## config.mk

```make
export PLATFORM = asap7
export DESIGN_NAME = escalonador_quantum
export DESIGN_NICKNAME = d
export VERILOG_FILES = /design/src/rtl/escalonador_quantum.sv
export SDC_FILE = /design/constraint.sdc
export NUM_CORES = 1
export LEC_CHECK = 0
export BUFFER_PORTS_ARGS = -buffer_cell BUFx4_ASAP7_75t_R
export CAP_MARGIN = 20
export CORE_MARGIN = 1.2
export CORE_UTILIZATION = 50
export CORNER = WC
export DETAILED_ROUTE_END_ITERATION = 12
export PLACE_DENSITY = 0.75
export SLEW_MARGIN = 20
export SYNTH_ARGS = -nofsm -noshare
export SYNTH_HDL_FRONTEND = slang
export SYNTH_SLANG_ARGS = --single-unit
```

## constraint.sdc

```tcl
# times in ps, capacitances in fF
create_clock -name clock -period 1160 [get_ports clock]
set_clock_uncertainty 15 [all_clocks]
set_input_delay 58 -clock clock [delete_from_list [all_inputs] [get_ports clock]]
set_output_delay 58 -clock clock [all_outputs]
set_load 5 [all_outputs]
```

## src/rtl/escalonador_quantum.sv

```systemverilog
// Preemptive round-robin scheduler: counts retired instructions against a quantum and
// redirects the PC to the context-switch routine when the running program must give way.
module escalonador_quantum #(
    parameter int unsigned NUM_PROC   = 5,
    parameter int unsigned QUANTUM    = 16,
    parameter int unsigned BASE_PROG  = 2000,
    parameter int unsigned PASSO      = 1000,
    parameter int unsigned END_TROCA  = 0,
    parameter int unsigned ADDR_WIDTH = 32
) (
    input  logic                  clock,
    input  logic                  reset,
    input  logic                  habilita,
    input  logic [NUM_PROC-1:0]   proc_ativo,
    input  logic                  instr_exec,
    input  logic                  proc_fim,
    input  logic                  troca_ack,
    output logic                  desvio,
    output logic [ADDR_WIDTH-1:0] endereco_desvio,
    output logic                  troca_req,
    output logic [2:0]            proc_atual,
    output logic [2:0]            proc_proximo,
    output logic [ADDR_WIDTH-1:0] base_proximo,
    output logic [15:0]           quantum_restante,
    output logic                  ocioso
);

    typedef enum logic [1:0] {StOcioso, StExecuta, StTroca} estado_t;

    localparam logic [ADDR_WIDTH-1:0] BaseW    = ADDR_WIDTH'(BASE_PROG);
    localparam logic [ADDR_WIDTH-1:0] PassoW   = ADDR_WIDTH'(PASSO);
    localparam logic [ADDR_WIDTH-1:0] EndW     = ADDR_WIDTH'(END_TROCA);
    localparam logic [15:0]           QuantumW = 16'(QUANTUM);
    localparam logic [2:0]            UltimoW  = 3'(NUM_PROC - 1);

    estado_t               estado_q, estado_d;
    logic [2:0]            atual_q, atual_d, proximo_q, proximo_d;
    logic [ADDR_WIDTH-1:0] base_q, base_d, endereco_q, endereco_d;
    logic [15:0]           quantum_q, quantum_d;
    logic                  desvio_q, desvio_d, troca_req_q, troca_req_d, ocioso_q, ocioso_d;

    logic [7:0]            ativo_ext, mascara;
    logic                  cand_ok;
    logic [2:0]            cand;
    logic [ADDR_WIDTH-1:0] base_cand;
    logic                  expira, preempta;

    // Candidate search: walk downward so the last hit is the first slot after proc_atual.
    always_comb begin
        int idx;
        idx       = 0;
        ativo_ext = 8'(proc_ativo);
        mascara   = ativo_ext;
        if (estado_q == StExecuta && proc_fim) mascara[atual_q] = 1'b0;
        cand_ok = 1'b0;
        cand    = atual_q;
        for (int k = int'(NUM_PROC) - 1; k >= 0; k--) begin
            idx = int'(atual_q) + 1 + k;
            if (idx >= int'(NUM_PROC)) idx = idx - int'(NUM_PROC);
            if (mascara[idx[2:0]]) begin
                cand_ok = 1'b1;
                cand    = idx[2:0];
            end
        end
        base_cand = BaseW + {{(ADDR_WIDTH-3){1'b0}}, cand} * PassoW;
    end

    always_comb begin
        estado_d    = estado_q;
        atual_d     = atual_q;
        proximo_d   = proximo_q;
        base_d      = base_q;
        quantum_d   = quantum_q;
        desvio_d    = 1'b0;
        troca_req_d = troca_req_q;
        expira      = instr_exec && (quantum_q == 16'd1);
        preempta    = proc_fim || !ativo_ext[atual_q] || expira;

        unique case (estado_q)
            StOcioso: begin
                if (habilita && cand_ok) begin
                    proximo_d   = cand;
                    base_d      = base_cand;
                    desvio_d    = 1'b1;
                    troca_req_d = 1'b1;
                    estado_d    = StTroca;
                end
            end
            StTroca: begin
                if (troca_ack) begin
                    atual_d     = proximo_q;
                    quantum_d   = QuantumW;
                    troca_req_d = 1'b0;
                    estado_d    = StExecuta;
                end
            end
            StExecuta: begin
                if (!proc_fim && instr_exec && quantum_q != 16'd0) quantum_d = quantum_q - 16'd1;
                if (preempta) begin
                    if (!habilita || !cand_ok) begin
                        estado_d = StOcioso;
                    end else if (!proc_fim && ativo_ext[atual_q] && expira && cand == atual_q) begin
                        quantum_d = QuantumW;
                    end else begin
                        proximo_d   = cand;
                        base_d      = base_cand;
                        desvio_d    = 1'b1;
                        troca_req_d = 1'b1;
                        estado_d    = StTroca;
                    end
                end
            end
            default: estado_d = StOcioso;
        endcase

        ocioso_d   = (estado_d == StOcioso);
        endereco_d = desvio_d ? EndW : '0;
    end

    always_ff @(posedge clock) begin
        if (reset) begin
            estado_q    <= StOcioso;
            atual_q     <= UltimoW;
            proximo_q   <= 3'd0;
            base_q      <= BaseW;
            quantum_q   <= 16'd0;
            desvio_q    <= 1'b0;
            endereco_q  <= '0;
            troca_req_q <= 1'b0;
            ocioso_q    <= 1'b1;
        end else begin
            estado_q    <= estado_d;
            atual_q     <= atual_d;
            proximo_q   <= proximo_d;
            base_q      <= base_d;
            quantum_q   <= quantum_d;
            desvio_q    <= desvio_d;
            endereco_q  <= endereco_d;
            troca_req_q <= troca_req_d;
            ocioso_q    <= ocioso_d;
        end
    end

    assign desvio           = desvio_q;
    assign endereco_desvio  = endereco_q;
    assign troca_req        = troca_req_q;
    assign proc_atual       = atual_q;
    assign proc_proximo     = proximo_q;
    assign base_proximo     = base_q;
    assign quantum_restante = quantum_q;
    assign ocioso           = ocioso_q;

endmodule

```

==> results of run 1 <==
-- registers in the layout, summed over array words and instances, names as in the netlist --
| signal | cells |
|---|---|
| base_proximo | 8 |
| proc_atual | 3 |
| proc_proximo | 3 |
| estado_q | 2 |
| troca_req | 1 |
| ocioso | 1 |
| quantum_restante | 16 |
| desvio | 1 |
-- layer usage --
| metal | up-vias | global-route usage |
|---|---|---|
| M1 | 1309 | - |
| M4 | 65 | 0.0239 |
| M5 | 0 | 0.0343 |
| M2 | 1689 | 0.167 |
| M3 | 238 | 0.146 |
| M7 | - | 0 |
| M6 | 0 | 0 |
-- logic make-up (layout without fill, tap and decap cells) --
group,count (synthesis),count (layout),share of synthesized area
AO/OA/AOI/OAI,89,89,0.243
XOR/XNOR,5,5,0.0184
adder cells (fa/ha/maj),2,2,0.00768
buffers and inverters,138,112,0.204
flip-flops,35,35,0.234
other,2,55,0.00200
AND/OR/NAND/NOR,137,137,0.291
-- synth_stat cells (3+ instances only) --
master,instances,area [um^2]
OA21x2,10,1.02
NOR2x1,8,0.700
AO221x1,3,0.437
BUFx6f,6,0.875
XNOR2x2,4,0.642
OAI21x1,8,0.933
INVx1,55,2.41
BUFx2,72,5.25
AND5x1,4,0.467
OA211x2,10,1.17
AOI21x1,19,2.22
OR2x2,4,0.350
BUFx3,3,0.262
AND2x2,21,1.84
OR3x1,18,1.57
AND4x1,10,1.02
NAND2x1,29,2.54
AO21x1,21,1.84
AOI221x1,3,0.612
DFFHQNx1,35,10.2
AOI211x1,3,0.525
AND3x1,34,2.97
AO32x1,4,0.467
-- per-stage QoR --
stage	area, um^2	hold slack (ps)	total power, mW	std cells
final	47.0	14.2	0.0895	503
after global routing	47.0	10.7	0.0925	503
after CTS	47.0	14.5	0.0895	503
after detailed placement	46.3	74.0	0.0738	495
after global placement	46.3	73.1	0.0736	495
after floorplan	46.0	62.0	0.0719	461
-- where the power goes --
part / switching (mW) / internal (mW) / total [mW]
Clock: 0.00927 / 0.00756 / 0.0168
Sequential: 0.00191 / 0.0309 / 0.0329
Combinational: 0.0237 / 0.0155 / 0.0398
Total: 0.0349 / 0.0540 / 0.0895
-- critical path: cells and delay by family (launching register included) --
kind	cells	cell delay, ps
compound gates	6	376
flops	1	167
simple gates	2	120
buf+inv	1	99
xor+xnor	1	62
-- path summary, 6_finish.rpt --
path | to | cells past startpoint
worst min-delay path | quantum_restante[8]$_SDFFE_PP0P_ | 2
worst max-delay path | base_proximo[4]$_SDFFE_PP1P_ | 10
worst min register to register | base_proximo[13]$_SDFFE_PP0P_ | 2
worst max register to register | base_proximo[4]$_SDFFE_PP1P_ | 10
-- cell type report --
cell class	instances	area (um^2)	share of cell area
Multi-Input combinational cell	233	24.5	0.520
Sequential cell	35	10.2	0.217
Tap cell	68	1.98	0.0422
Timing Repair Buffer	47	4.71	0.100
Clock buffer	8	0.714	0.0152
Tie cell	55	2.41	0.0512
Inverter	57	2.52	0.0537
==> results.md, run 1 <==
- CP Launch Type: flip-flop
- N_diodes: 0
- Total CTS buffers: 5
- # fillers: 498
- F_max: between 1000 and 1500 MHz
- First-pass GRT wire length: ~1400 um
- GP Congestion: roughly 0.56
- Sink Count: 35
- Hold crit path type: in -> reg
- Avg Cell Area, Syn: between 0.1 and 0.15 um^2
- # rows: 34
- Post-CTS Resized: 0
- Synth Cell Area: about 44 um^2
- Hold_sp: reset
- Final wirelength: 869 um
- Pleak: ~600 nW
- Most frequent cells in the layout: INVx1, TIELOx1, BUFx4, DFFHQNx1, AND3x1
- WL M4: a little under 100 um
- CP required: approximately 1200 ps
- Post-synthesis sequential area ratio: 0.234
- WL/cell: ~1.7 um
- Status: complete, no violations
- Synthesized flop and latch total: 35
- Worst skew pair latency: between 70 and 80 ps
- Fraction of layout cells with a size suffix above 1: 0.260
- Die height: ~12 um
- Ys async rst share: 0
- Global route overflow: 0
- Setup TNS Final: 0 ps
- VDD IR max: about 0.00063 V
- Setup WS post-layout: around 290 ps
- Warnings from Yosys: 1
- Final setup vio count: 0
- Slowest stage delay, CP: roughly 170 ps
- Cells after Synth: just over 400
- Max_cap viols: 0
- Unrepaired setup endpoints after global routing: false
- Largest net degree at the start of global routing: 23
- Total Nets Final: around 450
- Total GRT Usage: 0.0758
- Commonest non-fill, non-tap cell in the layout: INVx1
- Top Metal Used: M5
- Vias in the first global route: roughly 3100
- Distinct cell type count after synthesis: 40
- Worst Setup Path Type: reg -> reg
- PortBufs: 44
- IO Count: 100
- CTS Hold Buffers Added: 0
- Routed M2 length: around 310 um
- Initial DRC Count: 123
- Crit path arrival time: 914 ps
- Crit end category: flip-flop
- Vias: between 3000 and 4000
- Area delta synth->final: 7.65%
- Crit-path max FO: 20
- Minimum clock period: about 870 ps
- Pre-antenna DRT Iters: 4
- Routed Antenna Nets: 0
- Worst R2R Setup Slack: between 200 and 300 ps
- CTS tree: done
- CP max stage cell: DFFHQNx1
- Layout Utilization: 0.551
- Critical-path cell list: INVx2, AND2x2, AOI221x1, AO32x1, OA211x2, OAI22x1, XNOR2x2, AO31x2, OR2x2, AO21x1
- Die Width: between 10 and 15 um
- # Post-CTS Setup Buffers: 0
- Relative slew slack: 0.302
- Die area: ~140 um^2
- Worst reg2reg startpoint: proc_atual[1]$_SDFFE_PP0P_
- Number of H-tree levels: 2
- Cell Pwr Density: about 1900 nW/um^2
- DP Worst Slack: around 300 ps
- Ys flop type: DFFHQNx1
- Slew Viols, Final: 0
- Detailed-route DRC error count: 0
- Final Cycle Share: 0.752
- Starting Density: 0.512
- CP Launch Point: proc_atual[1]$_SDFFE_PP0P_
- M3 wire length: just under 400 um
- Clk buf depth: 2
- Final hold vios: 0
- Clock Pin Slew Worst Setup and Hold Paths: between 50 and 60 ps
- Worst Tran Pin Value: 223 ps
- Clock root buffer master: BUFx2
- Dpl hpwl: about 700 um
- Core footprint: approximately 85 um^2
- Vias per inst: 6.56
(Power assumes the default switching activity.)
==> run 2, diff against run 1 <==
Clock period 1160 ps to 910 ps, I/O delays scaled along.
==> run 2 against run 1 <==
Net effect:
- combinational power grew 28%
- core utilization grew 0.58 points
- die area is the same
- worst setup slack lost 180 ps
- sequential power grew 26%
- register-to-register slack lost 180 ps
- cell count grew 0.60%
- highest routed layer unchanged
==> results.md, run 2 (synthesis results as in run 1) <==
- CP required: 953 ps
- Vias in the first global route: 3027
- GP Congestion: 0.555
- Global route overflow: 0
- Crit path arrival time: between 800 and 900 ps
- Worst R2R Setup Slack: between 100 and 150 ps
- Register share of total power: 0.346
- Pleak: around 630 nW
- Critical path destination: ocioso$_SDFF_PP1_
- N_diodes: 0
- NetSw: 44.8 uW
- CP max stage cell: DFFHQNx1
- Area delta synth->final: 8.78%
- Largest register FFs: 16
- Worst Reg-to-Reg Cells: 10
- Setup TNS Final: 0 ps
- Most frequent cells in the layout: INVx1, TIELOx1, BUFx4, DFFHQNx1, AND3x1
- Final hold vios: 0
- Status: complete, no violations
- Detailed-route DRC error count: 0
- Critical-path cell list: INVx2, AO21x1, AOI221x1, AO32x1, OA211x2, OAI22x1, XNOR2x2, AO31x2, OA21x2, OA21x2
- Final Cycle Share: 0.887
- Final setup vio count: 0
- Fraction of layout cells with a size suffix above 1: 0.265
- Sw frac: 0.374
- CTS tree: done
- Final wirelength: between 800 and 900 um
- Number of H-tree levels: 2
- Sum of buffers and inverters on the critical path: 1
- Fin area: between 40 and 50 um^2
- Unrepaired setup endpoints after global routing: false
- Worst Setup Path Type: reg -> reg
- Crit-path max FO: 20
- Vias per inst: 6.54
- Minimum clock period: about 810 ps
- CP Depth: 10
- Final Total Pwr: about 120 uW
- Clk buf depth: 2
- Routed Antenna Nets: 0
- Hold crit path type: in -> reg
- Initial DRC Count: 47
- P_int: around 74 uW
- F_max: ~1200 MHz
- Reg2reg end: ocioso$_SDFF_PP1_
- Pre-antenna DRT Iters: 3
- DP Worst Slack: ~120 ps
- # fillers: just under 500
- IO Count: 100
- Core footprint: ~85 um^2
- Placed Area: approximately 46 um^2
- CP top delay family: compound AO/OA/AOI/OAI gates
- Layout Utilization: 0.557
- CP Launch Point: proc_atual[2]$_SDFFE_PP1P_
- VDD IR max: approximately 0.00073 V
- Relative slew slack: 0.493
- Slew Viols, Final: 0
- Cell Pwr Density: ~2500 nW/um^2
- Worst reg2reg startpoint: proc_atual[2]$_SDFFE_PP1P_
- Worst Tran Pin Value: around 160 ps
- Crit end category: flip-flop
- First-pass GRT wire length: about 1400 um
- PortBufs: 44
- Placed insts: slightly below 500
- Comb pwr share: 0.427
- Sink Count: 35
- Die area: around 140 um^2
- WHS: about 14 ps
- CP most frequent cell: OA21x2
- Clock root buffer master: BUFx2
- Fin cells: slightly above 500
- WL/cell: about 1.7 um
- Largest net degree at the start of global routing: 23
- CP Launch Type: flip-flop
- Vias: 3308
- Dpl hpwl: 703 um
- Commonest non-fill, non-tap cell in the layout: INVx1
- Slowest stage delay, CP: between 100 and 150 ps
- Worst skew pair latency: 78 ps
- Max_cap viols: 0
- Clock power frac: 0.227
- Total Nets Final: around 450
- Clock Pin Slew Worst Setup and Hold Paths: about 52 ps
- Total CTS buffers: 5
- Die Width: 11.7 um
- # rows: 34
- Die height: roughly 12 um
- Setup WS post-layout: approximately 100 ps
- Starting Density: 0.512
- Total GRT Usage: 0.0746
- # Post-CTS Setup Buffers: 0
run 2: how the worst min path moves through the flow:
stage	from	endpoint	slack [ps]	depth (start not counted)
2_1_floorplan	reset	quantum_restante[15]$_SDFFE_PP0P_	49	2
6_report	troca_ack	estado_q[1]$_SDFF_PP0_	14	4
3_3_place_gp	base_proximo[13]$_SDFFE_PP0P_	base_proximo[13]$_SDFFE_PP0P_	73	2
3_5_place_dp	base_proximo[13]$_SDFFE_PP0P_	base_proximo[13]$_SDFFE_PP0P_	75	2
5_1_grt	troca_ack	estado_q[1]$_SDFF_PP0_	6	4
4_1_cts	reset	quantum_restante[6]$_SDFFE_PP0P_	0.1	2
run 2: worst register-to-register path, stage delays in order (launching register included):
cell and delay, ps:
DFFHQNx1 127, INVx2 78, AO21x1 59, AOI221x1 52, AO32x1 90, OA211x2 77, OAI22x1 53, XNOR2x2 62
AO31x2 85, OA21x2 58, OA21x2 32
run 2: final cells by class:
class	instances	area, um^2	share of cell area
Multi-Input combinational cell	233	24.5	0.515
Sequential cell	35	10.2	0.215
Timing Repair Buffer	50	4.94	0.104
Inverter	57	2.52	0.0531
Tie cell	55	2.41	0.0507
Tap cell	68	1.98	0.0418
Clock buffer	8	0.977	0.0206
run 2: repair_timing:
action	4_1_cts	5_1_grt
gates resized for setup	0	0
hold buffers	0	1
hold endpoints to repair	0	8
run 2: routing by layer:
| metal | wire [um] | share of wire | global-route usage | vias up |
|---|---|---|---|---|
| M1 | - | - | - | 1315 |
| M2 | 319 | 0.36 | 0.164 | 1710 |
| M3 | 401 | 0.46 | 0.143 | 218 |
| M4 | 91 | 0.10 | 0.0212 | 65 |
| M5 | 63 | 0.072 | 0.0367 | 0 |
| M6 | 0 | 0 | 0 | 0 |
| M7 | 0 | 0 | 0 | - |
run 2: power by group through the flow:
stage / Combinational, mW / Sequential (mW) / Clock [mW]
CTS: 0.0509 / 0.0415 / 0.0275
global route: 0.0532 / 0.0417 / 0.0289
floorplan: 0.0492 / 0.0423 / 0
detailed placement: 0.0508 / 0.0431 / 0
finish: 0.0511 / 0.0415 / 0.0272
global placement: 0.0505 / 0.0431 / 0
==> run 3, diff against run 2 <==
--- a/config.mk
+++ b/config.mk
@@ -7,2 +7,3 @@
 export LEC_CHECK = 0
+export ABC_AREA = 1
 export BUFFER_PORTS_ARGS = -buffer_cell BUFx4_ASAP7_75t_R
@@ -13,3 +14,3 @@
 export DETAILED_ROUTE_END_ITERATION = 12
-export PLACE_DENSITY = 0.75
+export PLACE_DENSITY = 0.73
 export SLEW_MARGIN = 20
==> constraint.sdc (replaced) <==
# times in ps, capacitances in fF
create_clock -name clock -period 910 [get_ports clock]
set_clock_uncertainty 15 [all_clocks]
set_input_delay 136.5 -clock clock [delete_from_list [all_inputs] [get_ports clock]]
set_output_delay 136.5 -clock clock [all_outputs]
set_load 5 [all_outputs]
==> run 3 against run 2 <==
Net effect:
- core utilization is 0.47 points higher
- synthesized cell count grew 21%
- largest power group unchanged
- global-route usage grew 0.64 points
- highest routed layer unchanged
- critical path type unchanged
==> results.md, run 3 <==
- Status: complete, no violations
- Vias in the first global route: around 3700
- Total Nets Final: approximately 550
- Worst R2R Setup Slack: 67 ps
- N_diodes: 0
- Dominant cell type by area after synthesis: DFFHQNx1
- Detailed-route DRC error count: 0
- Post-CTS Resized: 0
- Clock power frac: 0.168
- Worst Reg-to-Reg Cells: 20
- Worst Tran Pin Value: ~210 ps
- Synthesized flop and latch total: 35
- Global route overflow: 0
- Crit-path max FO: 18
- Worst Setup Path Type: reg -> reg
- Cell Pwr Density: approximately 3100 nW/um^2
- Final wirelength: between 1000 and 1500 um
- Worst reg2reg startpoint: proc_atual[0]$_SDFFE_PP0P_
- CP required: around 950 ps
- Crit path arrival time: approximately 890 ps
- P_int: 94.0 uW
- Slowest stage delay, CP: about 83 ps
- Routed Antenna Nets: 0
- Crit end category: flip-flop
- Top post-synthesis cells by count: INVx1, BUFx2, AOI21x1
- Final Cycle Share: 0.926
- CTS Hold Buffers Added: 0
- Count leader, synth: INVx1
- Die area: 160 um^2
- Sw frac: 0.464
- Reg2reg end: base_proximo[5]$_SDFFE_PP0P_
- Core footprint: 101 um^2
- Distinct cell type count after synthesis: 37
- Most frequent cells in the layout: INVx1, AOI21x1, NAND2x1, TIELOx1, BUFx4
- Clock root buffer master: BUFx2
- CP most frequent cell: OAI21x1
- Synth Cell Area: 52.4 um^2
- Sink Count: 35
- VDD IR max: 0.00108 V
- Setup WS post-layout: between 60 and 70 ps
- CP max stage cell: DFFHQNx1
- Fraction of layout cells with a size suffix above 1: 0.228
- Hold path cells: 1
- Fin cells: 609
- # Post-CTS Setup Buffers: 0
- Pre-antenna DRT Iters: 3
- WHS Endpoint: troca_req$_SDFFE_PP0P_
- Clock Pin Slew Worst Setup and Hold Paths: ~53 ps
- Sum of buffers and inverters on the critical path: 5
- Largest net degree at the start of global routing: 22
- Hold crit path type: reg -> reg
- Critical-path cell list: BUFx3, INVx2, NOR2x1, INVx1, NAND2x2, OAI21x1, INVx1, AOI21x1, NAND2x1, AOI21x1, NOR2x1, OAI21x1, NAND2x2, OAI21x1, NOR3x1, AOI21x1, OAI21x1, BUFx2, NOR2x1, NOR2x2
- Max_cap viols: 0
- Initial DRC Count: 51
- # rows: 37
- Total GRT Usage: 0.0810
- Largest register FFs: 16
- Synth top area share: 0.195
- Final setup vio count: 0
- Number of H-tree levels: 2
- First-pass GRT wire length: between 1500 and 2000 um
- Minimum clock period: 843 ps
- Total CTS buffers: 5
- GP Congestion: 0.565
- Warnings from Yosys: 1
- CTS tree: done
- Register share of total power: 0.255
- Die height: 12.6 um
- Area delta synth->final: 8.74%
- Vias: 3877
- Commonest non-fill, non-tap cell in the layout: INVx1
- Worst skew pair latency: a little under 80 ps
- IO Count: 100
- PortBufs: 44
- Comb pwr share: 0.577
- CP top delay family: buffers and inverters
- Post-synthesis sequential area ratio: 0.195
- Starting Density: 0.517
- Relative slew slack: 0.351
- Die Width: 12.6 um
- F_max: between 1000 and 1500 MHz
- NetSw: a little over 80 uW
- WL/cell: between 1.5 and 2 um
- Dpl hpwl: ~890 um
- Avg Cell Area, Syn: ~0.11 um^2
- Ys async rst share: 0
- Unrepaired setup endpoints after global routing: false
- Ys flop type: DFFHQNx1
- Clk buf depth: 2
- Setup TNS Final: 0 ps
- CP Launch Type: flip-flop
- Final hold vios: 0
- Placed insts: 601
- Cells after Synth: a little under 500
- Pleak: 702 nW
- Slew Viols, Final: 0
- Vias per inst: between 6 and 7
- DP Worst Slack: roughly 85 ps
- Hold_sp: troca_req$_SDFFE_PP0P_
- Top cells by area, synth: DFFHQNx1, AOI21x1, OAI21x1, NAND2x1, BUFx2
run 3: worst max-delay path by stage:
| stage | from | cells past startpoint | end |
|---|---|---|---|
| after global placement | proc_atual[0]$_SDFFE_PP0P_ | 20 | base_proximo[5]$_SDFFE_PP0P_ |
| after CTS | proc_atual[0]$_SDFFE_PP0P_ | 20 | base_proximo[5]$_SDFFE_PP0P_ |
| final | proc_atual[0]$_SDFFE_PP0P_ | 20 | base_proximo[5]$_SDFFE_PP0P_ |
| after floorplan | proc_fim | 17 | base_proximo[10]$_SDFFE_PP1P_ |
| after global routing | proc_atual[0]$_SDFFE_PP0P_ | 20 | base_proximo[5]$_SDFFE_PP0P_ |
| after detailed placement | proc_atual[0]$_SDFFE_PP0P_ | 20 | base_proximo[11]$_SDFFE_PP0P_ |
run 3: logic make-up (layout without fill, tap and decap cells):
| logic type | Yosys count | count (layout) | share of synthesized area |
|---|---|---|---|
| AO/OA/AOI/OAI | 133 | 133 | 0.286 |
| XOR/XNOR | 6 | 6 | 0.0184 |
| adder cells (fa/ha/maj) | 1 | 1 | 0.00390 |
| buffers and inverters | 155 | 143 | 0.190 |
| flip-flops | 35 | 35 | 0.195 |
| other | 2 | 55 | 0.00167 |
| AND/OR/NAND/NOR | 162 | 162 | 0.306 |
run 3: stage by stage:
stage	hold WS, ps	area [um^2]	power [mW]	util
after floorplan	61.1	54.7	0.139	-
after CTS	67.1	57.0	0.177	0.562
after global placement	63.9	55.9	0.148	0.551
final	66.5	57.0	0.177	0.562
after detailed placement	66.5	55.9	0.148	0.551
after global routing	69.9	57.0	0.183	0.562
run 3: power by group through the flow:
stage	combinational, mW	clock, mW	sequential [mW]
4_1_cts	0.102	0.0299	0.0451
3_5_place_dp	0.102	0	0.0467
3_3_place_gp	0.102	0	0.0467
5_1_grt	0.106	0.0309	0.0453
2_1_floorplan	0.0932	0	0.0455
6_report	0.102	0.0296	0.0451
run 3: layout make-up:
| class | instances | area (um^2) |
|---|---|---|
| Clock buffer | 8 | 1.08 |
| Fill cell | 591 | 44.5 |
| Inverter | 85 | 3.98 |
| Multi-Input combinational cell | 302 | 32.2 |
| Sequential cell | 35 | 10.2 |
| Tap cell | 74 | 2.16 |
| Tie cell | 55 | 2.41 |
| Timing Repair Buffer | 50 | 4.96 |
run 3: worst register-to-register path, stage by stage (launching register included):
cell and delay (ps):
DFFHQNx1 83, BUFx3 70, INVx2 62, NOR2x1 39
INVx1 45, NAND2x2 44, OAI21x1 31, INVx1 25
AOI21x1 29, NAND2x1 35, AOI21x1 21, NOR2x1 23
OAI21x1 28, NAND2x2 31, OAI21x1 22, NOR3x1 31
AOI21x1 22, OAI21x1 28, BUFx2 73, NOR2x1 44
NOR2x2 20
run 3: routing by layer:
metal  wire (um)  track usage
M2           387        0.169
M5            52       0.0276
M6             0            0
M7             0            0
M4            86       0.0238
M3           539        0.171
